<file path="src/rtl/spi_slave.sv">
// SPI mode-0 slave front-end: synchronises the SPI pins into clk_i, receives
// 8-bit MSB-first frames with a one-cycle strobe and shifts a transmit byte out on MISO.
module spi_slave #(
    parameter int unsigned SYNC_STAGES = 2
) (
    input  logic       clk_i,
    input  logic       rst_i,
    input  logic       spi_sclk_i,
    input  logic       spi_mosi_i,
    input  logic       spi_cs_n_i,
    input  logic [7:0] spi_byte_data_i,
    output logic       spi_miso_o,
    output logic       spi_byte_vld_o,
    output logic [7:0] spi_byte_data_o
);

    logic [SYNC_STAGES-1:0] sclk_sync;
    logic [SYNC_STAGES-1:0] mosi_sync;
    logic [SYNC_STAGES-1:0] cs_sync;
    logic [SYNC_STAGES-1:0] live;
    logic                   sclk_prev;
    logic                   cs_prev;
    logic                   armed;
    logic [2:0]             bit_cnt;
    logic [7:0]             rx_shift;
    logic [7:0]             tx_shift;

    logic       sclk_s;
    logic       mosi_s;
    logic       cs_s;
    logic       frame_active;
    logic       cs_fall;
    logic       sclk_rise;
    logic       sclk_fall;
    logic [7:0] rx_next;

    // A frame only counts once cs_n has been seen high through a fully refilled
    // synchroniser, so a reset inside a frame waits for a fresh CS assertion.
    always_comb begin
        sclk_s       = sclk_sync[SYNC_STAGES-1];
        mosi_s       = mosi_sync[SYNC_STAGES-1];
        cs_s         = cs_sync[SYNC_STAGES-1];
        frame_active = armed & ~cs_s;
        cs_fall      = armed & cs_prev & ~cs_s;
        sclk_rise    = sclk_s & ~sclk_prev;
        sclk_fall    = ~sclk_s & sclk_prev;
        rx_next      = {rx_shift[6:0], mosi_s};
    end

    always_ff @(posedge clk_i) begin
        if (rst_i) begin
            sclk_sync       <= '0;
            mosi_sync       <= '0;
            cs_sync         <= '1;
            live            <= '0;
            sclk_prev       <= 1'b0;
            cs_prev         <= 1'b1;
            armed           <= 1'b0;
            bit_cnt         <= '0;
            rx_shift        <= '0;
            tx_shift        <= '0;
            spi_miso_o      <= 1'b0;
            spi_byte_vld_o  <= 1'b0;
            spi_byte_data_o <= '0;
        end else begin
            sclk_sync      <= {sclk_sync[SYNC_STAGES-2:0], spi_sclk_i};
            mosi_sync      <= {mosi_sync[SYNC_STAGES-2:0], spi_mosi_i};
            cs_sync        <= {cs_sync[SYNC_STAGES-2:0], spi_cs_n_i};
            live           <= {live[SYNC_STAGES-2:0], 1'b1};
            sclk_prev      <= sclk_s;
            cs_prev        <= cs_s;
            spi_byte_vld_o <= 1'b0;

            if (live[SYNC_STAGES-1] && cs_s) begin
                armed <= 1'b1;
            end

            if (!frame_active) begin
                bit_cnt    <= '0;
                spi_miso_o <= 1'b0;
            end else if (cs_fall) begin
                bit_cnt    <= '0;
                tx_shift   <= spi_byte_data_i;
                spi_miso_o <= spi_byte_data_i[7];
            end else begin
                if (sclk_rise) begin
                    rx_shift <= rx_next;
                    bit_cnt  <= bit_cnt + 3'd1;
                    if (bit_cnt == 3'd7) begin
                        spi_byte_data_o <= rx_next;
                        spi_byte_vld_o  <= 1'b1;
                    end
                end
                if (sclk_fall) begin
                    // counter==0 on a fall means a byte just completed: reload
                    if (bit_cnt == 3'd0) begin
                        tx_shift   <= spi_byte_data_i;
                        spi_miso_o <= spi_byte_data_i[7];
                    end else begin
                        tx_shift   <= {tx_shift[6:0], 1'b0};
                        spi_miso_o <= tx_shift[6];
                    end
                end
            end
        end
    end

endmodule

</file>
<file path="config.mk">
export PLATFORM = asap7
export DESIGN_NAME = spi_slave
export DESIGN_NICKNAME = d
export VERILOG_FILES = /design/src/rtl/spi_slave.sv
export SDC_FILE = /design/constraint.sdc
export NUM_CORES = 1
export LEC_CHECK = 0
export ABC_AREA = 1
export BUFFER_PORTS_ARGS = -buffer_cell BUFx4_ASAP7_75t_R
export CORE_ASPECT_RATIO = 0.5
export CORE_MARGIN = 3
export CORE_UTILIZATION = 62
export CORNER = TC
export DETAILED_ROUTE_END_ITERATION = 10
export PLACE_DENSITY = 0.85
export SYNTH_ARGS = -nofsm -noshare
export SYNTH_HDL_FRONTEND = slang
export SYNTH_SLANG_ARGS = --single-unit
</file>
<file path="constraint.sdc">
# times in ps, capacitances in fF
create_clock -name clk_i -period 400 [get_ports clk_i]
set_clock_uncertainty 5 [all_clocks]
set_input_delay 80 -clock clk_i [delete_from_list [all_inputs] [get_ports clk_i]]
set_output_delay 80 -clock clk_i [all_outputs]
set_load 0.5 [all_outputs]
</file>
# == Word level (Yosys, flattened, before mapping) ==
# Cells that the tools add are included.
# op_classes
addsub,1
n_eq_ne,1
muxes,8
bitwise_logic,11
reduce_logical,9
# ops
operator,n
two-way mux 7 bit,3
NOT 1 bit,6
bitwise AND 1 bit,5
two-way mux 1 bit,5
AND reduction 4 bit,1
OR reduction 4 bit,1
adder 3 x 1 -> 3 bit (second input constant),1
equality test 3 bit (second input constant),1
zero test 3 bit,1
AND reduction 3 bit,1
OR reduction 3 bit,1
AND reduction 2 bit,1
nonzero test 2 bit,1
OR reduction 2 bit,1
logical AND 1 bit,1
# word_totals
regBits,38
out_inout_bits,10
word_cells,44

# == Longest topological paths before layout ==
# Gate-level depths: netlist (run 1).
# logic_depth
word_depth,4
depth_mapped,6

# == Worst setup path after synthesis (run 1) ==
# Ideal clock, no wire load.
# synth_path
path_type,reg-to-reg
from,register cs_sync[1]
to,register tx_shift[1]
t_arrival_ps,203.0
setup_slack_ps,171.1
stages_incl_launch_ff,7
period_less_slack_ps,228.9
cell_sequence,DFFHQNx1 INVx4 NOR2x2 OAI21x1 INVx4 OAI21x1 AOI21x1
# synth_via
elab_chain_len,4
# synth_rtl
item,line_no,source
start: declaration,19,logic [SYNC_STAGES-1:0] cs_sync;
start signal: assignment,68,"cs_sync <= {cs_sync[SYNC_STAGES-2:0], spi_cs_n_i};"
NOT 1 bit (*),"43, 44",
bitwise AND 1 bit,44,cs_fall = armed & cs_prev & ~cs_s;
nonzero test 2 bit (no source line),n/a,
AND reduction 2 bit (no source line),n/a,
end signal: assignment,83,tx_shift <= spi_byte_data_i;
end signal: assignment,97,tx_shift <= spi_byte_data_i;
end signal: assignment,100,"tx_shift <= {tx_shift[6:0], 1'b0};"
end: declaration,26,logic [7:0] tx_shift;
# Every way passes the cells marked *; elsewhere a longest branch is shown, timed or not.
# A chain may end at the register's enable or synchronous reset.

# == Worst setup path in the final report (run 1) ==
# layout_path
from,register bit_cnt[2]
to,register spi_byte_data_o[2]
# layout_via
elab_chain_len,2
# layout_rtl
item,line_no,source
start: declaration,24,logic [2:0] bit_cnt;
start signal: assignment,88,bit_cnt <= bit_cnt + 3'd1;
equality test 3 bit,89,if (bit_cnt == 3'd7) begin
AND reduction 4 bit (no source line),n/a,
end signal: assignment,90,spi_byte_data_o <= rx_next;
end: declaration,14,output logic [7:0] spi_byte_data_o
# No other way between the ends.

==> run_summary.xml, run 1 <==
<?xml version="1.0" encoding="UTF-8"?>
<metrics>
  <group name="run_status">
    <metric name="status" unit="">finished, final reports clean</metric>
  </group>
  <group name="setup_path">
    <metric name="crit_type" unit="">reg -&gt; reg</metric>
    <metric name="reg2reg_from" unit="">bit_cnt[2]$_SDFFE_PP0P_</metric>
    <metric name="setup.worst_path.start" unit="">bit_cnt[2]$_SDFFE_PP0P_</metric>
    <metric name="r2r_slack" unit="ps">132</metric>
    <metric name="crit-reg2reg-capture" unit="">spi_byte_data_o[2]$_SDFFE_PP0P_</metric>
    <metric name="worstSetupStartpointType" unit="">flip-flop</metric>
    <metric name="worst_r2r_path_depth" unit="">5</metric>
    <metric name="critical_path_data_arrival_time" unit="ps">312</metric>
    <metric name="path_max_fanout" unit="">9</metric>
    <metric name="worstPathRequired" unit="ps">444</metric>
    <metric name="critPathCaptureType" unit="">flip-flop</metric>
    <metric name="crit_path_to" unit="">spi_byte_data_o[2]$_SDFFE_PP0P_</metric>
  </group>
  <group name="cts">
    <metric name="h_tree_levels" unit="">2</metric>
    <metric name="path_clk_slew" unit="ps">34</metric>
    <metric name="post_cts_hold_buffer_count" unit="">0</metric>
    <metric name="clock_latency" unit="ps">52</metric>
    <metric name="cts_tree" unit="">done</metric>
    <metric name="clockRootBuffer" unit="">BUFx2</metric>
    <metric name="post-cts-setup-buffer-count" unit="">0</metric>
    <metric name="post_cts_resized" unit="">0</metric>
    <metric name="number_of_buffers_created_by_cts" unit="">5</metric>
    <metric name="clock_sinks" unit="">38</metric>
    <metric name="buffer_levels_on_the_longest_clock_path" unit="">2</metric>
  </group>
  <group name="power">
    <metric name="cellPowerDensity" unit="nW/um2">6670</metric>
    <metric name="static-leakage-power" unit="nW">25.6</metric>
    <metric name="vdd.ir_drop.worst" unit="mV">2.24</metric>
  </group>
  <group name="die">
    <metric name="boundaryPins" unit="">23</metric>
    <metric name="die_height" unit="um">10.6</metric>
    <metric name="die_w" unit="um">15.2</metric>
    <metric name="fp.coreArea" unit="um2">39.7</metric>
    <metric name="fp-row-count" unit="">16</metric>
    <metric name="die_area" unit="um2">161</metric>
    <metric name="initial_utilization" unit="%">66.4</metric>
  </group>
  <group name="yosys">
    <metric name="synth.largest_area_cell" unit="">DFFHQNx1</metric>
    <metric name="yosys.cell_count.top_type" unit="">DFFHQNx1</metric>
    <metric name="netlist_area" unit="um2">26.3</metric>
    <metric name="netlist_top_cells_area" unit="">DFFHQNx1, AOI21x1, NOR2x1</metric>
    <metric name="async_flop_share" unit="%">0</metric>
    <metric name="synth_top_flop_cell" unit="">DFFHQNx1</metric>
    <metric name="portion_of_the_post_synthesis_area_used_by_sequential_elements" unit="%">42.1</metric>
    <metric name="synth_top_area_share" unit="%">42.1</metric>
    <metric name="yosys_warnings" unit="">1</metric>
    <metric name="netlist_instances" unit="">203</metric>
    <metric name="syn_nets" unit="">216</metric>
    <metric name="synth-seq-cells" unit="">38</metric>
    <metric name="synth_common_cells" unit="">DFFHQNx1, INVx1, NOR2x1, AOI21x1, OAI21x1</metric>
    <metric name="postSynthAreaPerCell" unit="um2">0.130</metric>
    <metric name="synthDistinctLibCells" unit="">21</metric>
  </group>
  <group name="run">
    <metric name="drv_cap" unit="">0</metric>
  </group>
  <group name="placed_design">
    <metric name="port_buffers" unit="">22</metric>
    <metric name="dp.final_hpwl" unit="um">325</metric>
    <metric name="gp_routability_congestion" unit="">0.508</metric>
    <metric name="placed_cells" unit="">250</metric>
  </group>
  <group name="global_routing">
    <metric name="grt_start_max_net_pins" unit="">24</metric>
    <metric name="grt_pass1_vias" unit="">1580</metric>
    <metric name="grt_first_pass_wirelength" unit="um">686</metric>
    <metric name="grtUsageTotal" unit="%">3.25</metric>
    <metric name="grt-ovfl-total" unit="">0</metric>
  </group>
  <group name="cells_and_area">
    <metric name="n_fill_cell" unit="">203</metric>
    <metric name="layout-drive-gt1-share" unit="%">18.2</metric>
    <metric name="finalNetCount" unit="">238</metric>
    <metric name="insertedDiodeCount" unit="">0</metric>
    <metric name="layout-area-overhead-vs-synth" unit="%">12.0</metric>
    <metric name="finalNonFillerCells" unit="">257</metric>
  </group>
  <group name="drt">
    <metric name="post_drt_wl_per_cell" unit="um">1.56</metric>
    <metric name="detail_route.drc_violations" unit="">0</metric>
    <metric name="routed_via_density" unit="">5.83</metric>
    <metric name="vias" unit="">1499</metric>
    <metric name="final_antenna_net_count" unit="">0</metric>
    <metric name="router_iterations_before_antenna_repair" unit="">2</metric>
    <metric name="drt_wl_total" unit="um">400</metric>
    <metric name="dr.first_iter.drc_count" unit="">26</metric>
  </group>
  <group name="sta">
    <metric name="period_needed" unit="ps">268</metric>
    <metric name="final-hold-violation-count" unit="">0</metric>
    <metric name="totalNegativeSetupSlack" unit="ps">0</metric>
    <metric name="rsz0062_at_grt" unit="">no</metric>
    <metric name="setup_viol" unit="">0</metric>
    <metric name="timing.final.max_slew_violations" unit="">0</metric>
    <metric name="max-slew-margin-rel" unit="%">64.2</metric>
    <metric name="timing.fmax" unit="MHz">3730</metric>
    <metric name="period_share" unit="%">67.0</metric>
    <metric name="transition_time_of_the_tightest_slew_check_pin" unit="ps">114</metric>
  </group>
  <group name="min_path">
    <metric name="timing.hold.worst.class" unit="">reg -&gt; reg</metric>
  </group>
</metrics>
-- how the worst min path moves through the flow --
stage | cells past startpoint | slack [ps] | endpoint | start
after floorplan | 1 | 41 | cs_sync[1]$_SDFF_PP1_ | cs_sync[0]$_SDFF_PP1_
after global placement | 1 | 41 | cs_sync[1]$_SDFF_PP1_ | cs_sync[0]$_SDFF_PP1_
after global routing | 2 | 41 | mosi_sync[0]$_SDFF_PP0_ | spi_mosi_i
after CTS | 1 | 40 | mosi_sync[1]$_SDFF_PP0_ | mosi_sync[0]$_SDFF_PP0_
after detailed placement | 1 | 42 | cs_sync[1]$_SDFF_PP1_ | cs_sync[0]$_SDFF_PP1_
final | 1 | 40 | mosi_sync[1]$_SDFF_PP0_ | mosi_sync[0]$_SDFF_PP0_
-- sequential cells by signal, indices dropped and copies added, names as in the netlist --
signal           flops
sclk_sync            2
spi_byte_data_o      8
bit_cnt              3
live                 2
rx_shift             7
cs_sync              2
cs_prev              1
tx_shift             7
sclk_prev            1
mosi_sync            2
armed                1
spi_miso_o           1
spi_byte_vld_o       1
-- worst max-delay path, cell delays in order (launching register included) --
cell	delay, ps
DFFHQNx1	68
INVx1	28
AND3x1	74
INVx2	47
OAI21x1	25
AOI21x1	14
-- placed cells by master (no fill, tap or decap) --
| master | count |
|---|---|
| AND2x2 | 2 |
| AND3x1 | 5 |
| AO21x1 | 10 |
| AOI21x1 | 24 |
| BUFx10 | 2 |
| BUFx2 | 5 |
| BUFx3 | 1 |
| BUFx4 | 22 |
| DFFHQNx1 | 38 |
| INVx1 | 36 |
| INVx2 | 2 |
| INVx4 | 2 |
| NAND2x1 | 15 |
| NAND3x1 | 11 |
| NOR2x1 | 25 |
| NOR2x2 | 3 |
| NOR3x1 | 1 |
| OA21x2 | 1 |
| OAI21x1 | 18 |
| OR2x2 | 1 |
| OR3x1 | 1 |
-- power breakdown --
| group | switching, W | internal, W | total [W] | leakage [nW] |
|---|---|---|---|---|
| registers | 0.00000170 | 0.000113 | 0.000115 | 8.37 |
| logic | 0.00000697 | 0.00000599 | 0.0000130 | 16.2 |
| clock network | 0.0000354 | 0.0000336 | 0.0000691 | 0.955 |
-- cell families (layout without fill, tap and decap cells) --
| group | count (synthesis) | in the layout | share of synthesized area (%) |
|---|---|---|---|
| AND/OR/NAND/NOR | 64 | 64 | 25.2 |
| AO/OA/AOI/OAI | 53 | 53 | 22.3 |
| buffers and inverters | 48 | 70 | 10.4 |
| flip-flops | 38 | 38 | 42.1 |
-- through the flow --
| stage | setup slack [ps] | total power, W | area, um2 | hold WS [ps] | utilization, % |
|---|---|---|---|---|---|
| after floorplan | 171 | 0.000129 | 26.3 | 40.7 | - |
| after global placement | 144 | 0.000133 | 28.7 | 40.8 | 72.5 |
| after detailed placement | 135 | 0.000133 | 28.7 | 41.8 | 72.5 |
| after CTS | 132 | 0.000198 | 29.5 | 40.2 | 74.4 |
| after global routing | 123 | 0.000202 | 29.5 | 40.9 | 74.4 |
| final | 132 | 0.000197 | 29.5 | 40.2 | 74.4 |
-- cell type report --
class	count	area (um2)	share of cell area (%)
Multi-Input combinational cell	117	12.5	42.4
Inverter	40	1.87	6.32
Sequential cell	38	11.1	37.5
Tap cell	32	0.933	3.16
Clock buffer	7	0.773	2.62
Timing Repair Buffer	23	2.33	7.91
-- metal layers --
metal  vias up  wire (um)  GRT usage, %
M7           -          0             0
M3          44        186          5.75
M5           0         17          1.14
M4          16         37          2.29
M2         765        159          6.77
M6           0          0             0
M1         674          -             -
(Power assumes the default switching activity.)
==> inputs of run 2 (changes only) <==
==> config.mk (replaced) <==
export PLATFORM = asap7
export DESIGN_NAME = spi_slave
export DESIGN_NICKNAME = d
export VERILOG_FILES = /design/src/rtl/spi_slave.sv
export SDC_FILE = /design/constraint.sdc
export NUM_CORES = 1
export LEC_CHECK = 0
export ABC_AREA = 0
export BUFFER_PORTS_ARGS = -buffer_cell BUFx4_ASAP7_75t_R
export CORE_ASPECT_RATIO = 0.5
export CORE_MARGIN = 3
export CORE_UTILIZATION = 51
export CORNER = TC
export DETAILED_ROUTE_END_ITERATION = 10
export PLACE_DENSITY = 0.76
export SYNTH_ARGS = -nofsm -noshare
export SYNTH_HDL_FRONTEND = slang
export SYNTH_SLANG_ARGS = --single-unit
==> constraint.sdc (replaced) <==
# times in ps, capacitances in fF
create_clock -name clk_i -period 220 [get_ports clk_i]
set_clock_uncertainty 5 [all_clocks]
set_input_delay 44 -clock clk_i [delete_from_list [all_inputs] [get_ports clk_i]]
set_output_delay 44 -clock clk_i [all_outputs]
set_load 0.5 [all_outputs]
==> run 2 against run 1 <==
Compared with the run above: core utilization shrank 3.5 points; final area down 1.9%; register-to-register slack got worse by 130 ps; sequential power increased by 81%; setup slack worse by 130 ps; critical endpoint is now spi_byte_data_o[0]$_SDFFE_PP0P_; maximum frequency increased by 22%; synthesized cell count decreased by 17%; die area grew 3.1%; wire length grew 12%; sequential cell count did not move.
==> run_summary.xml, run 2 <==
<?xml version="1.0" encoding="UTF-8"?>
<metrics>
  <group name="min_path">
    <metric name="timing.hold.worst.class" unit="">in -&gt; reg</metric>
    <metric name="worstHoldPathCells" unit="">2</metric>
    <metric name="hold_path.startpoint" unit="">spi_mosi_i</metric>
    <metric name="min_to" unit="">mosi_sync[0]$_SDFF_PP0_</metric>
  </group>
  <group name="drt">
    <metric name="wl_m2" unit="um">165</metric>
    <metric name="routed_via_density" unit="">6.47</metric>
    <metric name="routed-wl-m4" unit="um">55</metric>
    <metric name="dr.first_iter.drc_count" unit="">21</metric>
    <metric name="post_drt_wl_per_cell" unit="um">1.82</metric>
    <metric name="wl_m3" unit="um">214</metric>
    <metric name="final_antenna_net_count" unit="">0</metric>
    <metric name="router_iterations_before_antenna_repair" unit="">3</metric>
    <metric name="detail_route.drc_violations" unit="">0</metric>
    <metric name="vias" unit="">1592</metric>
    <metric name="drt_wl_total" unit="um">447</metric>
  </group>
  <group name="cts">
    <metric name="clock_sinks" unit="">38</metric>
    <metric name="buffer_levels_on_the_longest_clock_path" unit="">2</metric>
    <metric name="clock_latency" unit="ps">53</metric>
    <metric name="path_clk_slew" unit="ps">38</metric>
    <metric name="cts_tree" unit="">done</metric>
    <metric name="post_cts_hold_buffer_count" unit="">0</metric>
    <metric name="clockRootBuffer" unit="">BUFx2</metric>
    <metric name="number_of_buffers_created_by_cts" unit="">5</metric>
    <metric name="h_tree_levels" unit="">2</metric>
  </group>
  <group name="placed_design">
    <metric name="gp_routability_congestion" unit="">0.500</metric>
    <metric name="dp.final_hpwl" unit="um">322</metric>
    <metric name="placed_cell_area" unit="um2">27.1</metric>
    <metric name="port_buffers" unit="">22</metric>
  </group>
  <group name="cells_and_area">
    <metric name="finalNetCount" unit="">226</metric>
    <metric name="insertedDiodeCount" unit="">0</metric>
    <metric name="layout-area-overhead-vs-synth" unit="%">26.0</metric>
    <metric name="layout-drive-gt1-share" unit="%">43.9</metric>
    <metric name="final_core_utilization" unit="%">70.9</metric>
    <metric name="final_design_area_no_fill" unit="um2">28.9</metric>
    <metric name="layout_commonest_cell" unit="">DFFHQNx1</metric>
    <metric name="max_reg_flops" unit="">8</metric>
    <metric name="largest_register" unit="">spi_byte_data_o</metric>
    <metric name="layout_top_registers" unit="">spi_byte_data_o (8), rx_shift (7), tx_shift (7)</metric>
    <metric name="layout.cells.most_common_list" unit="">DFFHQNx1, INVx1, OA211x2, BUFx4, BUFx3</metric>
  </group>
  <group name="yosys">
    <metric name="synth_top_flop_cell" unit="">DFFHQNx1</metric>
    <metric name="synth_top_area_share" unit="%">48.3</metric>
    <metric name="async_flop_share" unit="%">0</metric>
    <metric name="netlist_area" unit="um2">23.0</metric>
    <metric name="netlist_top_cells_area" unit="">DFFHQNx1, OA211x2, INVx1</metric>
    <metric name="netlist_instances" unit="">169</metric>
    <metric name="portion_of_the_post_synthesis_area_used_by_sequential_elements" unit="%">48.3</metric>
    <metric name="synth-seq-cells" unit="">38</metric>
    <metric name="synthDistinctLibCells" unit="">25</metric>
    <metric name="synth_compound_gate_area_share" unit="%">20.8</metric>
    <metric name="synth_common_cells" unit="">DFFHQNx1, INVx1, OA211x2, NAND2x1, OR3x1</metric>
    <metric name="synth_adder_area_share" unit="%">0</metric>
    <metric name="postSynthAreaPerCell" unit="um2">0.136</metric>
    <metric name="syn_nets" unit="">182</metric>
    <metric name="synthSimpleGateAreaFrac" unit="%">21.3</metric>
    <metric name="yosys.cell_count.top_type" unit="">DFFHQNx1</metric>
    <metric name="yosys_warnings" unit="">1</metric>
    <metric name="synth_comb_area_leader" unit="">simple AND/OR/NAND/NOR gates</metric>
    <metric name="synth_xor_xnor_area_share" unit="%">0</metric>
    <metric name="synth.largest_area_cell" unit="">DFFHQNx1</metric>
  </group>
  <group name="power">
    <metric name="vdd.ir_drop.worst" unit="mV">6.14</metric>
    <metric name="static-leakage-power" unit="nW">30.2</metric>
    <metric name="total_power" unit="W">0.000396</metric>
    <metric name="cellPowerDensity" unit="nW/um2">13700</metric>
  </group>
  <group name="setup_path">
    <metric name="worstSetupStartpointType" unit="">flip-flop</metric>
    <metric name="critical_path_data_arrival_time" unit="ps">267</metric>
    <metric name="crit-reg2reg-capture" unit="">spi_byte_data_o[0]$_SDFFE_PP0P_</metric>
    <metric name="critPathCaptureType" unit="">flip-flop</metric>
    <metric name="r2r_slack" unit="ps">0.4</metric>
    <metric name="path_max_fanout" unit="">11</metric>
    <metric name="worst_r2r_path_depth" unit="">5</metric>
    <metric name="reg2reg_from" unit="">sclk_prev$_SDFF_PP0_</metric>
    <metric name="crit_type" unit="">reg -&gt; reg</metric>
    <metric name="worstPathRequired" unit="ps">267</metric>
  </group>
  <group name="sta">
    <metric name="period_share" unit="%">99.8</metric>
    <metric name="period_needed" unit="ps">220</metric>
    <metric name="timing.final.max_slew_violations" unit="">0</metric>
    <metric name="final-hold-violation-count" unit="">0</metric>
    <metric name="transition_time_of_the_tightest_slew_check_pin" unit="ps">54.7</metric>
    <metric name="rsz0062_at_grt" unit="">yes</metric>
    <metric name="max-slew-margin-rel" unit="%">82.9</metric>
    <metric name="setup_viol" unit="">0</metric>
    <metric name="hold-worst-slack" unit="ps">5.40</metric>
    <metric name="timing.fmax" unit="MHz">4550</metric>
  </group>
  <group name="die">
    <metric name="fp.coreArea" unit="um2">40.8</metric>
    <metric name="fp-row-count" unit="">16</metric>
    <metric name="boundaryPins" unit="">23</metric>
    <metric name="die_w" unit="um">15.5</metric>
    <metric name="initial_utilization" unit="%">56.2</metric>
    <metric name="die_area" unit="um2">166</metric>
    <metric name="die_height" unit="um">10.7</metric>
  </group>
  <group name="global_routing">
    <metric name="grt_start_max_net_pins" unit="">17</metric>
    <metric name="grt_first_pass_wirelength" unit="um">691</metric>
    <metric name="grt_pass1_vias" unit="">1501</metric>
    <metric name="grt-ovfl-total" unit="">0</metric>
    <metric name="grtUsageTotal" unit="%">3.18</metric>
  </group>
  <group name="run_status">
    <metric name="status" unit="">finished, final reports clean</metric>
  </group>
  <group name="run">
    <metric name="drv_cap" unit="">0</metric>
  </group>
</metrics>
## run 2: cell count changes after synthesis, moves of 3 or more
| cell | previous run | this run |
|---|---|---|
| OA211x2 | 0 | 23 |
| AOI21x1 | 24 | 1 |
| NAND3x1 | 11 | 0 |
| AO21x1 | 10 | 4 |
| NOR2x2 | 3 | 0 |
| NOR2x1 | 25 | 8 |
| OAI21x1 | 18 | 0 |
| OR3x1 | 1 | 11 |
| OR2x2 | 1 | 7 |
| AOI221x1 | 0 | 6 |
## run 2: area by class of cell
class	instances	area, um2
fillers	211	11.9
well taps	32	0.933
multi-input cells	90	9.86
clock buffers	8	1.12
flip-flops and latches	38	11.1
inverters	35	1.57
repair buffers	43	4.37
## run 2: critical path: stages (launching register included)
cell and delay [ps]:
DFFHQNx1 64, INVx2 14, OR5x1 46, BUFx6f 25
OR3x1 29, OA211x2 35
## run 2: worst max-delay path by stage
stage	end	depth (start not counted)	slack, ps	from
after CTS	spi_byte_data_o[6]$_SDFFE_PP0P_	5	-2	sclk_prev$_SDFF_PP0_
after global routing	tx_shift[3]$_SDFFE_PP0P_	5	-4	bit_cnt[0]$_SDFFE_PP0P_
after global placement	tx_shift[0]$_SDFFE_PP0P_	4	-3	armed$_SDFFE_PP0P_
after detailed placement	tx_shift[0]$_SDFFE_PP0P_	4	-4	armed$_SDFFE_PP0P_
after floorplan	spi_byte_data_o[7]$_SDFFE_PP0P_	5	-6	sclk_prev$_SDFF_PP0_
final	spi_byte_data_o[0]$_SDFFE_PP0P_	5	0.4	sclk_prev$_SDFF_PP0_
## run 2: power by group
group	leakage (nW)	internal, W	total (W)	switching [W]
combinational	20.3	0.0000122	0.0000232	0.0000110
sequential	8.38	0.000206	0.000208	0.00000205
clock	1.50	0.0000953	0.000165	0.0000699
## run 2: routing by layer
metal  global-route usage (%)  vias to the layer above  share of wire, %
M7                          0                        -                 0
M6                          0                        0                 0
M5                      0.696                        0               2.5
M4                       2.18                       13                12
M3                       6.27                       75                48
M2                       6.31                      838                37
M1                          -                      666                 -
## run 2: stage by stage
step           setup slack, ps  setup TNS (ps)  instances
6_report                 0.372               0        246
5_1_grt                  -3.66           -28.9        246
4_1_cts                  -2.02           -11.7        240
3_5_place_dp             -4.44           -4.44        230
3_3_place_gp             -2.93           -2.93        230
2_1_floorplan            -5.98           -46.2        169
## run 2: what timing repair did
| action | CTS | global route |
|---|---|---|
| gates cloned | 0 | 1 |
| setup endpoints to repair | 12 | 21 |
| setup buffers | 2 | 5 |
| resized for setup | 0 | 2 |
| pin swaps | 5 | 24 |
## run 2: cell families after synthesis
kind of cell | count (synthesis)
buf+inv | 42
simple gates | 52
flops | 38
compound gates | 37
